File: config.mk
export PLATFORM = ihp-sg13g2
export DESIGN_NAME = hazard_scoreboard
export DESIGN_NICKNAME = d
export VERILOG_FILES = /design/src/rtl/hazard_scoreboard.sv
export SDC_FILE = /design/constraint.sdc
export NUM_CORES = 1
export LEC_CHECK = 0
export BUFFER_PORTS_ARGS = -buffer_cell sg13g2_buf_4
export CAP_MARGIN = 5
export CORE_MARGIN = 22
export CORE_UTILIZATION = 45
export CTS_BUF_LIST = sg13g2_buf_4
export DETAILED_ROUTE_END_ITERATION = 6
export GPL_ROUTABILITY_DRIVEN = 0
export PLACE_DENSITY = 0.72
export SKIP_LAST_GASP = 1
export SLEW_MARGIN = 30
export SYNTH_ARGS = -nofsm -noshare
export SYNTH_HDL_FRONTEND = slang
export SYNTH_SLANG_ARGS = --single-unit
File: constraint.sdc
create_clock -name clk -period 1.7 [get_ports clk]
set_clock_uncertainty 0.05 [all_clocks]
set_input_delay 0.085 -clock clk [delete_from_list [all_inputs] [get_ports clk]]
set_output_delay 0.085 -clock clk [all_outputs]
set_load 0.05 [all_outputs]
File: src/rtl/hazard_scoreboard.sv
// rtl/hazard_scoreboard.sv - consumer-side Tuse/Tnew hazard, forwarding and HI/LO busy controller
module hazard_scoreboard #(
    parameter int MULT_CYCLES = 5,
    parameter int DIV_CYCLES  = 10,
    parameter int CNT_W       = 4
) (
    input  logic       clk,
    input  logic       reset,
    input  logic [4:0] d_rs,
    input  logic [4:0] d_rt,
    input  logic [1:0] d_tuse_rs,
    input  logic [1:0] d_tuse_rt,
    input  logic [4:0] d_wa,
    input  logic [1:0] d_tnew,
    input  logic       d_md_use,
    input  logic       d_md_start,
    input  logic       d_md_div,
    output logic       stall,
    output logic [1:0] fwd_d_rs,
    output logic [1:0] fwd_d_rt,
    output logic [1:0] fwd_e_rs,
    output logic [1:0] fwd_e_rt,
    output logic       md_busy
);

    localparam logic [1:0] SEL_RF = 2'b00;
    localparam logic [1:0] SEL_E  = 2'b01;
    localparam logic [1:0] SEL_M  = 2'b10;
    localparam logic [1:0] SEL_W  = 2'b11;
    localparam logic [1:0] TUSE_NONE = 2'd3;

    logic [4:0]       e_wa;
    logic [1:0]       e_tnew;
    logic [4:0]       e_rs;
    logic [4:0]       e_rt;
    logic             e_md_start;
    logic             e_md_div;
    logic [4:0]       m_wa;
    logic [1:0]       m_tnew;
    logic [4:0]       w_wa;
    logic [CNT_W-1:0] cnt;

    logic             hazard_rs;
    logic             hazard_rt;
    logic             md_stall;

    // Youngest in-flight writer decides; an E match hides any older M match.
    function automatic logic reg_hazard(
        input logic [4:0] a,
        input logic [1:0] tuse,
        input logic [4:0] ewa,
        input logic [1:0] etn,
        input logic [4:0] mwa,
        input logic [1:0] mtn
    );
        logic h;
        h = 1'b0;
        if (a != 5'd0 && tuse != TUSE_NONE) begin
            if (ewa == a)
                h = (etn > tuse);
            else if (mwa == a)
                h = (mtn > tuse);
        end
        return h;
    endfunction

    function automatic logic [1:0] d_fwd(
        input logic [4:0] a,
        input logic [4:0] ewa,
        input logic [1:0] etn,
        input logic [4:0] mwa,
        input logic [1:0] mtn,
        input logic [4:0] wwa
    );
        logic [1:0] sel;
        sel = SEL_RF;
        if (a != 5'd0) begin
            if (ewa == a)
                sel = (etn == 2'd0) ? SEL_E : SEL_RF;
            else if (mwa == a)
                sel = (mtn == 2'd0) ? SEL_M : SEL_RF;
            else if (wwa == a)
                sel = SEL_W;
        end
        return sel;
    endfunction

    function automatic logic [1:0] e_fwd(
        input logic [4:0] a,
        input logic [4:0] mwa,
        input logic [1:0] mtn,
        input logic [4:0] wwa
    );
        logic [1:0] sel;
        sel = SEL_RF;
        if (a != 5'd0) begin
            if (mwa == a && mtn == 2'd0)
                sel = SEL_M;
            else if (wwa == a)
                sel = SEL_W;
        end
        return sel;
    endfunction

    always_comb begin
        hazard_rs = reg_hazard(d_rs, d_tuse_rs, e_wa, e_tnew, m_wa, m_tnew);
        hazard_rt = reg_hazard(d_rt, d_tuse_rt, e_wa, e_tnew, m_wa, m_tnew);
        md_busy   = (cnt != '0);
        md_stall  = d_md_use & (e_md_start | md_busy);
        stall     = hazard_rs | hazard_rt | md_stall;
        fwd_d_rs  = d_fwd(d_rs, e_wa, e_tnew, m_wa, m_tnew, w_wa);
        fwd_d_rt  = d_fwd(d_rt, e_wa, e_tnew, m_wa, m_tnew, w_wa);
        fwd_e_rs  = e_fwd(e_rs, m_wa, m_tnew, w_wa);
        fwd_e_rt  = e_fwd(e_rt, m_wa, m_tnew, w_wa);
    end

    // E stage: capture the D instruction, or a bubble when stalled.
    always_ff @(posedge clk or posedge reset) begin
        if (reset) begin
            e_wa       <= 5'd0;
            e_tnew     <= 2'd0;
            e_rs       <= 5'd0;
            e_rt       <= 5'd0;
            e_md_start <= 1'b0;
            e_md_div   <= 1'b0;
        end else if (stall) begin
            e_wa       <= 5'd0;
            e_tnew     <= 2'd0;
            e_rs       <= 5'd0;
            e_rt       <= 5'd0;
            e_md_start <= 1'b0;
            e_md_div   <= 1'b0;
        end else begin
            e_wa       <= d_wa;
            e_tnew     <= d_tnew;
            e_rs       <= d_rs;
            e_rt       <= d_rt;
            e_md_start <= d_md_start;
            e_md_div   <= d_md_div;
        end
    end

    // M and W age unconditionally; Tnew saturates at zero.
    always_ff @(posedge clk or posedge reset) begin
        if (reset) begin
            m_wa   <= 5'd0;
            m_tnew <= 2'd0;
            w_wa   <= 5'd0;
        end else begin
            m_wa   <= e_wa;
            m_tnew <= (e_tnew == 2'd0) ? 2'd0 : e_tnew - 2'd1;
            w_wa   <= m_wa;
        end
    end

    always_ff @(posedge clk or posedge reset) begin
        if (reset)
            cnt <= '0;
        else if (e_md_start)
            cnt <= e_md_div ? CNT_W'(DIV_CYCLES) : CNT_W'(MULT_CYCLES);
        else if (cnt != '0)
            cnt <= cnt - CNT_W'(1);
    end

endmodule

==> flow_metrics.tcl, run 1 <==
set metrics [dict create \
    finalSetupViolations 0 \
    power_density_nw_per_um2 523 \
    clkPwrFrac 0.158 \
    hold_slack_ps 164 \
    switching_share 0.260 \
    syn_to_final_growth_pct 28.9 \
    tritoncts "done" \
    final_nets 330 \
    path_class "flop to output port" \
    port_buffers 35 \
    wl_per_cell_um 24.0 \
    ys_seq_elements 35 \
    drv_fanout 0 \
    antenna_found_initial 0 \
    synth_top_area_frac 0.463 \
    pre_cts_ws_ps 243 \
    wl_metal4_um 195 \
    rsz0062_at_grt "false" \
    netlist_area_um2 3710 \
    grtUsageTotal 0.0585 \
    finalMaxSlewViolations 0 \
    final_cell_count_no_fill 307 \
    power_leakage_nw 223 \
    synth-seq-area-share 0.463 \
    cts_made_buffers 9 \
    diodes 0 \
    dr.pass1.iters 4 \
    rows 23 \
    cap_violations 0 \
    drcViolationCount 0 \
    tns_ps 0 \
    tightest_slew_ps 419 \
    num_io_pins 36 \
    dieArea_um2 18200 \
    hold_violations 0 \
    slew_headroom 0.833 \
    fmax_ghz 0.626 \
    dpl.hpwl_mm 5.65 \
    ys_top_cells_by_count "35 x dfrbpq_1, 29 x nand2_1, 29 x nor3_1" \
    wl_mm 7.36 \
    endpoint_kind "output port" \
    power.internal_mw 1.85 \
    worstPathMaxFanout 8 \
    post-route-period-util 0.940 \
    min_path_type "input port to async pin" \
    max-vdd-ir-drop_mv 7.50 \
    grt_pass1_wl_mm 11.7 \
    syn_nets 252 \
    crit_start "cnt[0]$_DFFE_PP0P_" \
    netlist_instances 226 \
    timing.final.crit_period_ps 1600 \
    combPwrFrac 0.264 \
    ys.flop_type "dfrbpq_1" \
    drive_above_1_share 0.160 \
    post_cts_resized 0 \
    die_x_um 135 \
    clkLatencyLatePin_ps 220 \
    clock_sinks 35 \
    die_h_um 135 \
    n_fill_cell 411 \
    cts_max_level 3 \
    cts_root_buf "buf_4" \
    path_clk_slew_ps 40 \
    num_vias 1815 \
    vias_per_cell 5.91 \
    p_total_mw 2.50 \
    dr_wl_metal3_mm 3.23 \
    start_util 0.472 \
    arrival_ps 1460 \
    nWellTaps 0 \
    grt.overflow.total 0 \
    grt_max_degree 9 \
    ys_warn_count 1 \
    ys_types 24 \
    multi_input_area_um2 1920 \
    synth.largest_area_cell "dfrbpq_1" \
    yosysMostFrequentCell "dfrbpq_1" \
    status "finished, final reports clean" \
    placedCellCount 270 \
    startpoint_type "flop" \
    grt_pass1_vias 1898 \
    cts_buffer_depth 2 \
    syn_avg_cell_area_um2 16.4 \
    core_um2 7850 \
    drtIter0Drc 141 \
    critPathRequiredTime_ps 1560 \
    ff_latch_area_um2 1710 \
    timing.final.ws_setup_ps 103 \
    detail-route-antenna-nets 0 \
    p_sw_mw 0.650 \
    synth_top_cells_by_area "dfrbpq_1 46%, xor2_1 11%, xnor2_1 9.4%" \
    wl_metal2_mm 3.94 \
    seqPwrFrac 0.578 \
    worst_r2r_startpoint "e_wa[4]$_DFF_PP0_" \
]
state kept, by name, summed over array words and instances (netlist names):
register / flops
e_wa: 5
w_wa: 5
e_md_start: 1
m_wa: 5
m_tnew: 2
e_rs: 5
e_tnew: 2
cnt: 4
e_rt: 5
e_md_div: 1
per-layer routing:
metal	GRT usage	up-vias	part of all wire
Metal1	-	959	-
Metal2	0.148	832	0.53
Metal3	0.0930	24	0.44
Metal4	0	0	0.026
Metal5	0	-	0
cell usage in the layout, fill, tap and decap left out:
cell and count:
nor2_1 11, nor3_2 2, dfrbpq_1 35, mux2_1 1, a21oi_1 2, nand4_1 3
or2_1 2, or3_1 1, buf_2 3, nand3_1 10, a22oi_1 2, nand2b_1 10
nor2b_1 8, a21o_1 1, xor2_1 27, buf_4 44, xnor2_1 24, and2_1 1
nor3_1 29, a221oi_1 4, o21ai_1 7, dlygate4sd3_1 19, nor4_1 7, inv_1 9
nand2_1 29, buf_1 16
power by group through the flow:
stage	clock (mW)	sequential (mW)	combinational, mW
floorplan	0	1.42	0.452
global placement	0	1.45	0.615
global route	0.436	1.46	0.716
finish	0.396	1.44	0.659
detailed placement	0	1.46	0.623
CTS	0.404	1.45	0.654
cell families (layout without fill, tap and decap cells):
group,count (synthesis),after routing,synth area share
AND/OR/NAND/NOR,113,113,0.267
XOR/XNOR,51,51,0.200
flip-flops,35,35,0.463
AO/OA/AOI/OAI,16,16,0.0470
buffers and inverters,10,91,0.0186
multiplexers,1,1,0.00490
final timing paths:
kind                                      end  slack (ps)  depth (start not counted)
setup / recovery                        stall         100                          6
hold / removal             cnt[2]$_DFFE_PP0P_         160                          2
setup reg to reg            e_rs[0]$_DFF_PP0_         210                          8
hold reg to reg             m_wa[2]$_DFF_PP0_         200                          0
max in group asynchronous   e_rs[4]$_DFF_PP0_         980                          4
min in group clk            m_wa[2]$_DFF_PP0_         200                          0
area by class of cell:
class	count	area share
Clock buffer	9	0.0273
Sequential cell	35	0.359
Multi-Input combinational cell	181	0.402
Timing Repair Buffer	73	0.201
Clock inverter	5	0.00570
Inverter	4	0.00456
worst max-delay path, cell delays in order, from the launching register on:
cell	delay (ps)
dfrbpq_1	200
nor3_1	160
nand2b_1	130
o21ai_1	370
inv_1	90
or3_1	180
buf_4	120
what timing repair did:
action / 4_1_cts / 5_1_grt
hold buffers: 19 / 0
hold endpoints to repair: 19 / 0
setup buffers: 0 / 4
setup endpoints to repair: 0 / 1
metrics by stage:
| stage | instance area, µm² | util |
|---|---|---|
| final | 4780 | 0.609 |
| after floorplan | 3710 | - |
| after global placement | 4280 | 0.545 |
| after CTS | 4740 | 0.605 |
| after detailed placement | 4280 | 0.545 |
| after global routing | 4780 | 0.609 |
No activity file was read; power rests on OpenSTA's default activity.
==> inputs of run 2 (changes only) <==
--- a/config.mk
+++ b/config.mk
@@ -7,12 +7,15 @@
 export LEC_CHECK = 0
 export BUFFER_PORTS_ARGS = -buffer_cell sg13g2_buf_4
 export CAP_MARGIN = 5
+export CELL_PAD_IN_SITES_DETAIL_PLACEMENT = 0
+export CELL_PAD_IN_SITES_GLOBAL_PLACEMENT = 1
+export CORE_ASPECT_RATIO = 2
 export CORE_MARGIN = 22
 export CORE_UTILIZATION = 45
 export CTS_BUF_LIST = sg13g2_buf_4
 export DETAILED_ROUTE_END_ITERATION = 6
 export GPL_ROUTABILITY_DRIVEN = 0
-export PLACE_DENSITY = 0.72
+export PLACE_DENSITY = 0.86
 export SKIP_LAST_GASP = 1
 export SLEW_MARGIN = 30
 export SYNTH_ARGS = -nofsm -noshare
==> flow_metrics.tcl, run 2 (same netlist as run 1, synthesis figures left out) <==
set metrics [dict create \
    tightest_slew_ps 249 \
    grt_max_degree 9 \
    drtIter0Drc 118 \
    crit_start "d_rs[2]" \
    vias_per_cell 5.75 \
    tritoncts "done" \
    start_util 0.465 \
    nWellTaps 0 \
    endpoint_kind "output port" \
    grtUsageTotal 0.0655 \
    post_cts_resized 0 \
    drcViolationCount 0 \
    hold_violations 0 \
    wl_mm 8.18 \
    power_leakage_nw 227 \
    crit_chain "dlygate4sd3_1 -> buf_4 -> xor2_1 -> nor3_2 -> nand4_1 -> a221oi_1 -> buf_2 -> or3_1 -> buf_4" \
    power_density_nw_per_um2 528 \
    cap_violations 0 \
    cts_root_buf "buf_4" \
    die_h_um 172 \
    clkLatencyLatePin_ps 220 \
    final_common_cell "buf_4" \
    placedCellCount 270 \
    r2r_cells 8 \
    r2r-end "e_rs[2]$_DFF_PP0_" \
    drive_above_1_share 0.157 \
    worst_r2r_startpoint "m_wa[2]$_DFF_PP0_" \
    grt_pass1_vias 1819 \
    path_clk_slew_ps 40 \
    finalMaxSlewViolations 0 \
    final_cell_count_no_fill 306 \
    hold_slack_ps 20.3 \
    worstPathMaxFanout 5 \
    diodes 0 \
    place_area_um2 4280 \
    slowest_stage "dlygate4sd3_1" \
    num_io_pins 36 \
    rsz0062_at_grt "false" \
    syn_to_final_growth_pct 28.5 \
    status "finished, final reports clean" \
    slew_headroom 0.901 \
    final_nets 329 \
    crit_top_cell "buf_4" \
    wl_per_cell_um 26.7 \
    port_buffers 35 \
    tns_ps 0 \
    path_buf_inv 4 \
    finalSetupViolations 0 \
    rows 33 \
    whs_endpoint "e_rs[4]$_DFF_PP0_" \
    wl_metal4_um 288 \
    post-route-period-util 0.948 \
    hold_start "d_rs[4]" \
    hold_depth 3 \
    grt_pass1_wl_mm 12.8 \
    cpPeakStageDelay_ps 380 \
    min_path_type "input port to flop" \
    clock_sinks 35 \
    startpoint_type "input port" \
    final_area_um2 4760 \
    grt.overflow.total 0 \
    die_x_um 108 \
    timing.final.crit_period_ps 1610 \
    cts_max_level 3 \
    num_vias 1759 \
    crit_family "buffers and inverters" \
    critPathRequiredTime_ps 1560 \
    fmax_ghz 0.621 \
    core_um2 7960 \
    ff2ff_setup_slack_ps 230 \
    dr.pass1.iters 4 \
    cts_made_buffers 9 \
    detail-route-antenna-nets 0 \
    cts_buffer_depth 2 \
    arrival_ps 1480 \
    dr_wl_metal3_mm 2.54 \
    path_class "input port to output port" \
    wl_metal2_mm 5.35 \
    drv_fanout 0 \
    max-vdd-ir-drop_mv 4.52 \
    antenna_found_initial 0 \
    dieArea_um2 18600 \
    mostFrequentLayoutCells "44 x buf_4, 35 x dfrbpq_1, 29 x nor3_1, 29 x nand2_1, 27 x xor2_1" \
    dpl.hpwl_mm 6.42 \
]
==> run 2: stage by stage <==
stage                     utilization  power (mW)  setup WS (ps)
after detailed placement        0.537        2.09            195
after global routing            0.598        2.63           15.9
after floorplan                     -        1.87            260
final                           0.598        2.51           89.2
after CTS                       0.594        2.51           55.3
after global placement          0.537        2.08            245
==> run 2: final cells by class <==
type / instances / area (µm²)
Multi-Input combinational cell: 181 / 1920
Clock buffer: 9 / 131
Sequential cell: 35 / 1710
Inverter: 4 / 21.8
Timing Repair Buffer: 72 / 943
Fill cell: 448 / 3200
Clock inverter: 5 / 27.2
==> run 2: report_power, final <==
part	total (mW)	switching [mW]	internal (mW)
Sequential	1.45	0.127	1.32
Clock	0.394	0.191	0.202
Combinational	0.673	0.344	0.329
==> run 2: worst max-delay path by stage <==
| stage | slack, ps | endpoint | cells past startpoint |
|---|---|---|---|
| final | 90 | stall | 9 |
| after global routing | 20 | stall | 9 |
| after CTS | 60 | stall | 8 |
| after detailed placement | 200 | e_rs[2]$_DFF_PP0_ | 7 |
| after global placement | 240 | e_rs[2]$_DFF_PP0_ | 7 |
| after floorplan | 260 | stall | 6 |
==> run 2: metal layers <==
metal	up-vias	part of all wire	track usage
Metal1	957	-	-
Metal2	773	0.65	0.211
Metal3	29	0.31	0.0711
Metal4	0	0.035	0.00350
Metal5	-	0	0
==> run 2: repair_timing <==
item                                    4_1_cts  5_1_grt
setup buffers                                 0        4
endpoints found under the setup margin        0        1
hold endpoints to repair                     18        0
hold buffers                                 18        0
==> run 2: worst reg2reg max path: cells and delay by family, from the launching register on <==
family	cells	stage delay, ps
and+or+nand+nor	3	360
buffers and inverters	3	430
DFF	1	230
AOI/OAI and AO/OA	1	140
xor gates and xnor gates	1	130
==> inputs of run 3 (changes only) <==
--- a/config.mk
+++ b/config.mk
@@ -10,12 +10,13 @@
 export CELL_PAD_IN_SITES_DETAIL_PLACEMENT = 0
 export CELL_PAD_IN_SITES_GLOBAL_PLACEMENT = 1
 export CORE_ASPECT_RATIO = 2
-export CORE_MARGIN = 22
+export CORE_MARGIN = 18
 export CORE_UTILIZATION = 45
 export CTS_BUF_LIST = sg13g2_buf_4
 export DETAILED_ROUTE_END_ITERATION = 6
 export GPL_ROUTABILITY_DRIVEN = 0
-export PLACE_DENSITY = 0.86
+export PLACE_DENSITY_LB_ADDON = 0.2
+export RECOVER_POWER = 100
 export SKIP_LAST_GASP = 1
 export SLEW_MARGIN = 30
 export SYNTH_ARGS = -nofsm -noshare
==> flow_metrics.tcl, run 3 (same netlist as run 1, synthesis figures left out) <==
set metrics [dict create \
    status "finished, final reports clean" \
    tritoncts "done" \
    cts_buffer_depth 2 \
    post-route-period-util 0.949 \
    mostFrequentLayoutCells "35 x dfrbpq_1, 34 x buf_4, 29 x nor3_1, 29 x nand2_1, 27 x xor2_1" \
    tns_ps 0 \
    p_sw_mw 0.642 \
    grtUsageTotal 0.0719 \
    min_path_type "input port to flop" \
    endpoint_kind "output port" \
    finalMaxSlewViolations 0 \
    n_fill_cell 453 \
    combPwrFrac 0.259 \
    nWellTaps 0 \
    power_density_nw_per_um2 523 \
    antenna_found_initial 0 \
    diodes 0 \
    dpl.hpwl_mm 6.28 \
    port_buffers 35 \
    final_nets 328 \
    timing.final.crit_period_ps 1610 \
    vias_per_cell 5.94 \
    power.internal_mw 1.83 \
    core_um2 7960 \
    grt_pass1_vias 1826 \
    finalSetupViolations 0 \
    clkLatencyLatePin_ps 220 \
    rows 33 \
    startpoint_type "input port" \
    clkPwrFrac 0.155 \
    path_clk_slew_ps 40 \
    wl_per_cell_um 25.5 \
    switching_share 0.260 \
    num_vias 1813 \
    start_util 0.465 \
    drcViolationCount 0 \
    drive_above_1_share 0.141 \
    cts_made_buffers 9 \
    p_total_mw 2.47 \
    tightest_slew_ps 278 \
    cts_max_level 3 \
    hold_violations 0 \
    grt_max_degree 9 \
    arrival_ps 1480 \
    drv_fanout 0 \
    worstPathMaxFanout 5 \
    wl_mm 7.78 \
    fmax_ghz 0.620 \
    dieArea_um2 16500 \
    grt_pass1_wl_mm 12.2 \
    seqPwrFrac 0.586 \
    final_common_cell "dfrbpq_1" \
    critPathRequiredTime_ps 1560 \
    grt.overflow.total 0 \
    die_h_um 164 \
    cts_root_buf "buf_4" \
    dr.pass1.iters 4 \
    slew_headroom 0.889 \
    drtIter0Drc 94 \
    max-vdd-ir-drop_mv 4.66 \
    cap_violations 0 \
    clock_sinks 35 \
    die_x_um 100 \
    power_leakage_nw 227 \
    num_io_pins 36 \
    detail-route-antenna-nets 0 \
    rsz0062_at_grt "false" \
    path_class "input port to output port" \
    syn_to_final_growth_pct 27.4 \
]
[run 3: cell count changes in the layout (fill, tap and decap cells not counted)]
cell,change
buf_8,+1
dlygate4sd3_1,+1
buf_2,+4
buf_1,+2
dlygate4sd2_1,+1
buf_4,-10
[run 3: worst max-delay path, stage by stage]
cell           delay (ps)
dlygate4sd3_1         350
buf_4                 120
xnor2_1               100
nand3_1               150
or2_1                 160
a221oi_1              150
buf_2                 130
or3_1                 110
buf_4                 140
[run 3: timing repair]
action                                 in CTS  in global routing
resized for setup                           0                  0
setup buffers                               0                  3
setup endpoints to repair                   0                  1
endpoints found under the hold margin      19                  0
hold buffers                               19                  0
[run 3: per-stage QoR]
step	setup WS, ps	utilization	cell area, µm²	std cells	hold slack, ps
after CTS	23.9	0.597	4760	302	136
final	86.6	0.593	4720	305	145
after floorplan	260	-	3710	226	119
after detailed placement	148	0.539	4290	269	181
after global routing	16.3	0.593	4720	305	140
after global placement	141	0.539	4290	269	179
[run 3: worst paths after layout]
path / startpoint / endpoint / slack, ps / cells after the start
setup / recovery: d_rs[3] / stall / 90 / 9
setup reg to reg: m_wa[0]$_DFF_PP0_ / e_wa[0]$_DFF_PP0_ / 230 / 8
min in group asynchronous: reset / e_rt[3]$_DFF_PP0_ / 310 / 2
hold / removal: d_md_use / e_tnew[0]$_DFF_PP0_ / 150 / 4
max in group asynchronous: reset / m_wa[1]$_DFF_PP0_ / 780 / 4
hold reg to reg: e_wa[3]$_DFF_PP0_ / m_wa[3]$_DFF_PP0_ / 190 / 0
[run 3: area by class of cell]
class                   count  area, µm²  share of cell area
inverters                   4       21.8             0.00461
multi-input cells         181       1920               0.407
clock inverters             5       27.2             0.00577
flip-flops and latches     35       1710               0.363
clock buffers               9        131              0.0277
repair buffers             71        904               0.191
[run 3: routing by layer]
| layer | routed length [µm] | share of wire | vias to the layer above | GRT usage |
|---|---|---|---|---|
| Metal1 | - | - | 957 | - |
| Metal2 | 4990 | 0.64 | 809 | 0.215 |
| Metal3 | 2530 | 0.32 | 47 | 0.0849 |
| Metal4 | 266 | 0.034 | 0 | 0.00174 |
| Metal5 | 0 | 0 | - | 0 |
[run 3: power by group through the flow]
| stage | Sequential (mW) | Clock, mW | Combinational, mW |
|---|---|---|---|
| after detailed placement | 1.46 | 0 | 0.639 |
| after floorplan | 1.42 | 0 | 0.452 |
| after CTS | 1.45 | 0.392 | 0.667 |
| final | 1.45 | 0.384 | 0.639 |
| after global placement | 1.46 | 0 | 0.636 |
| after global routing | 1.46 | 0.432 | 0.707 |
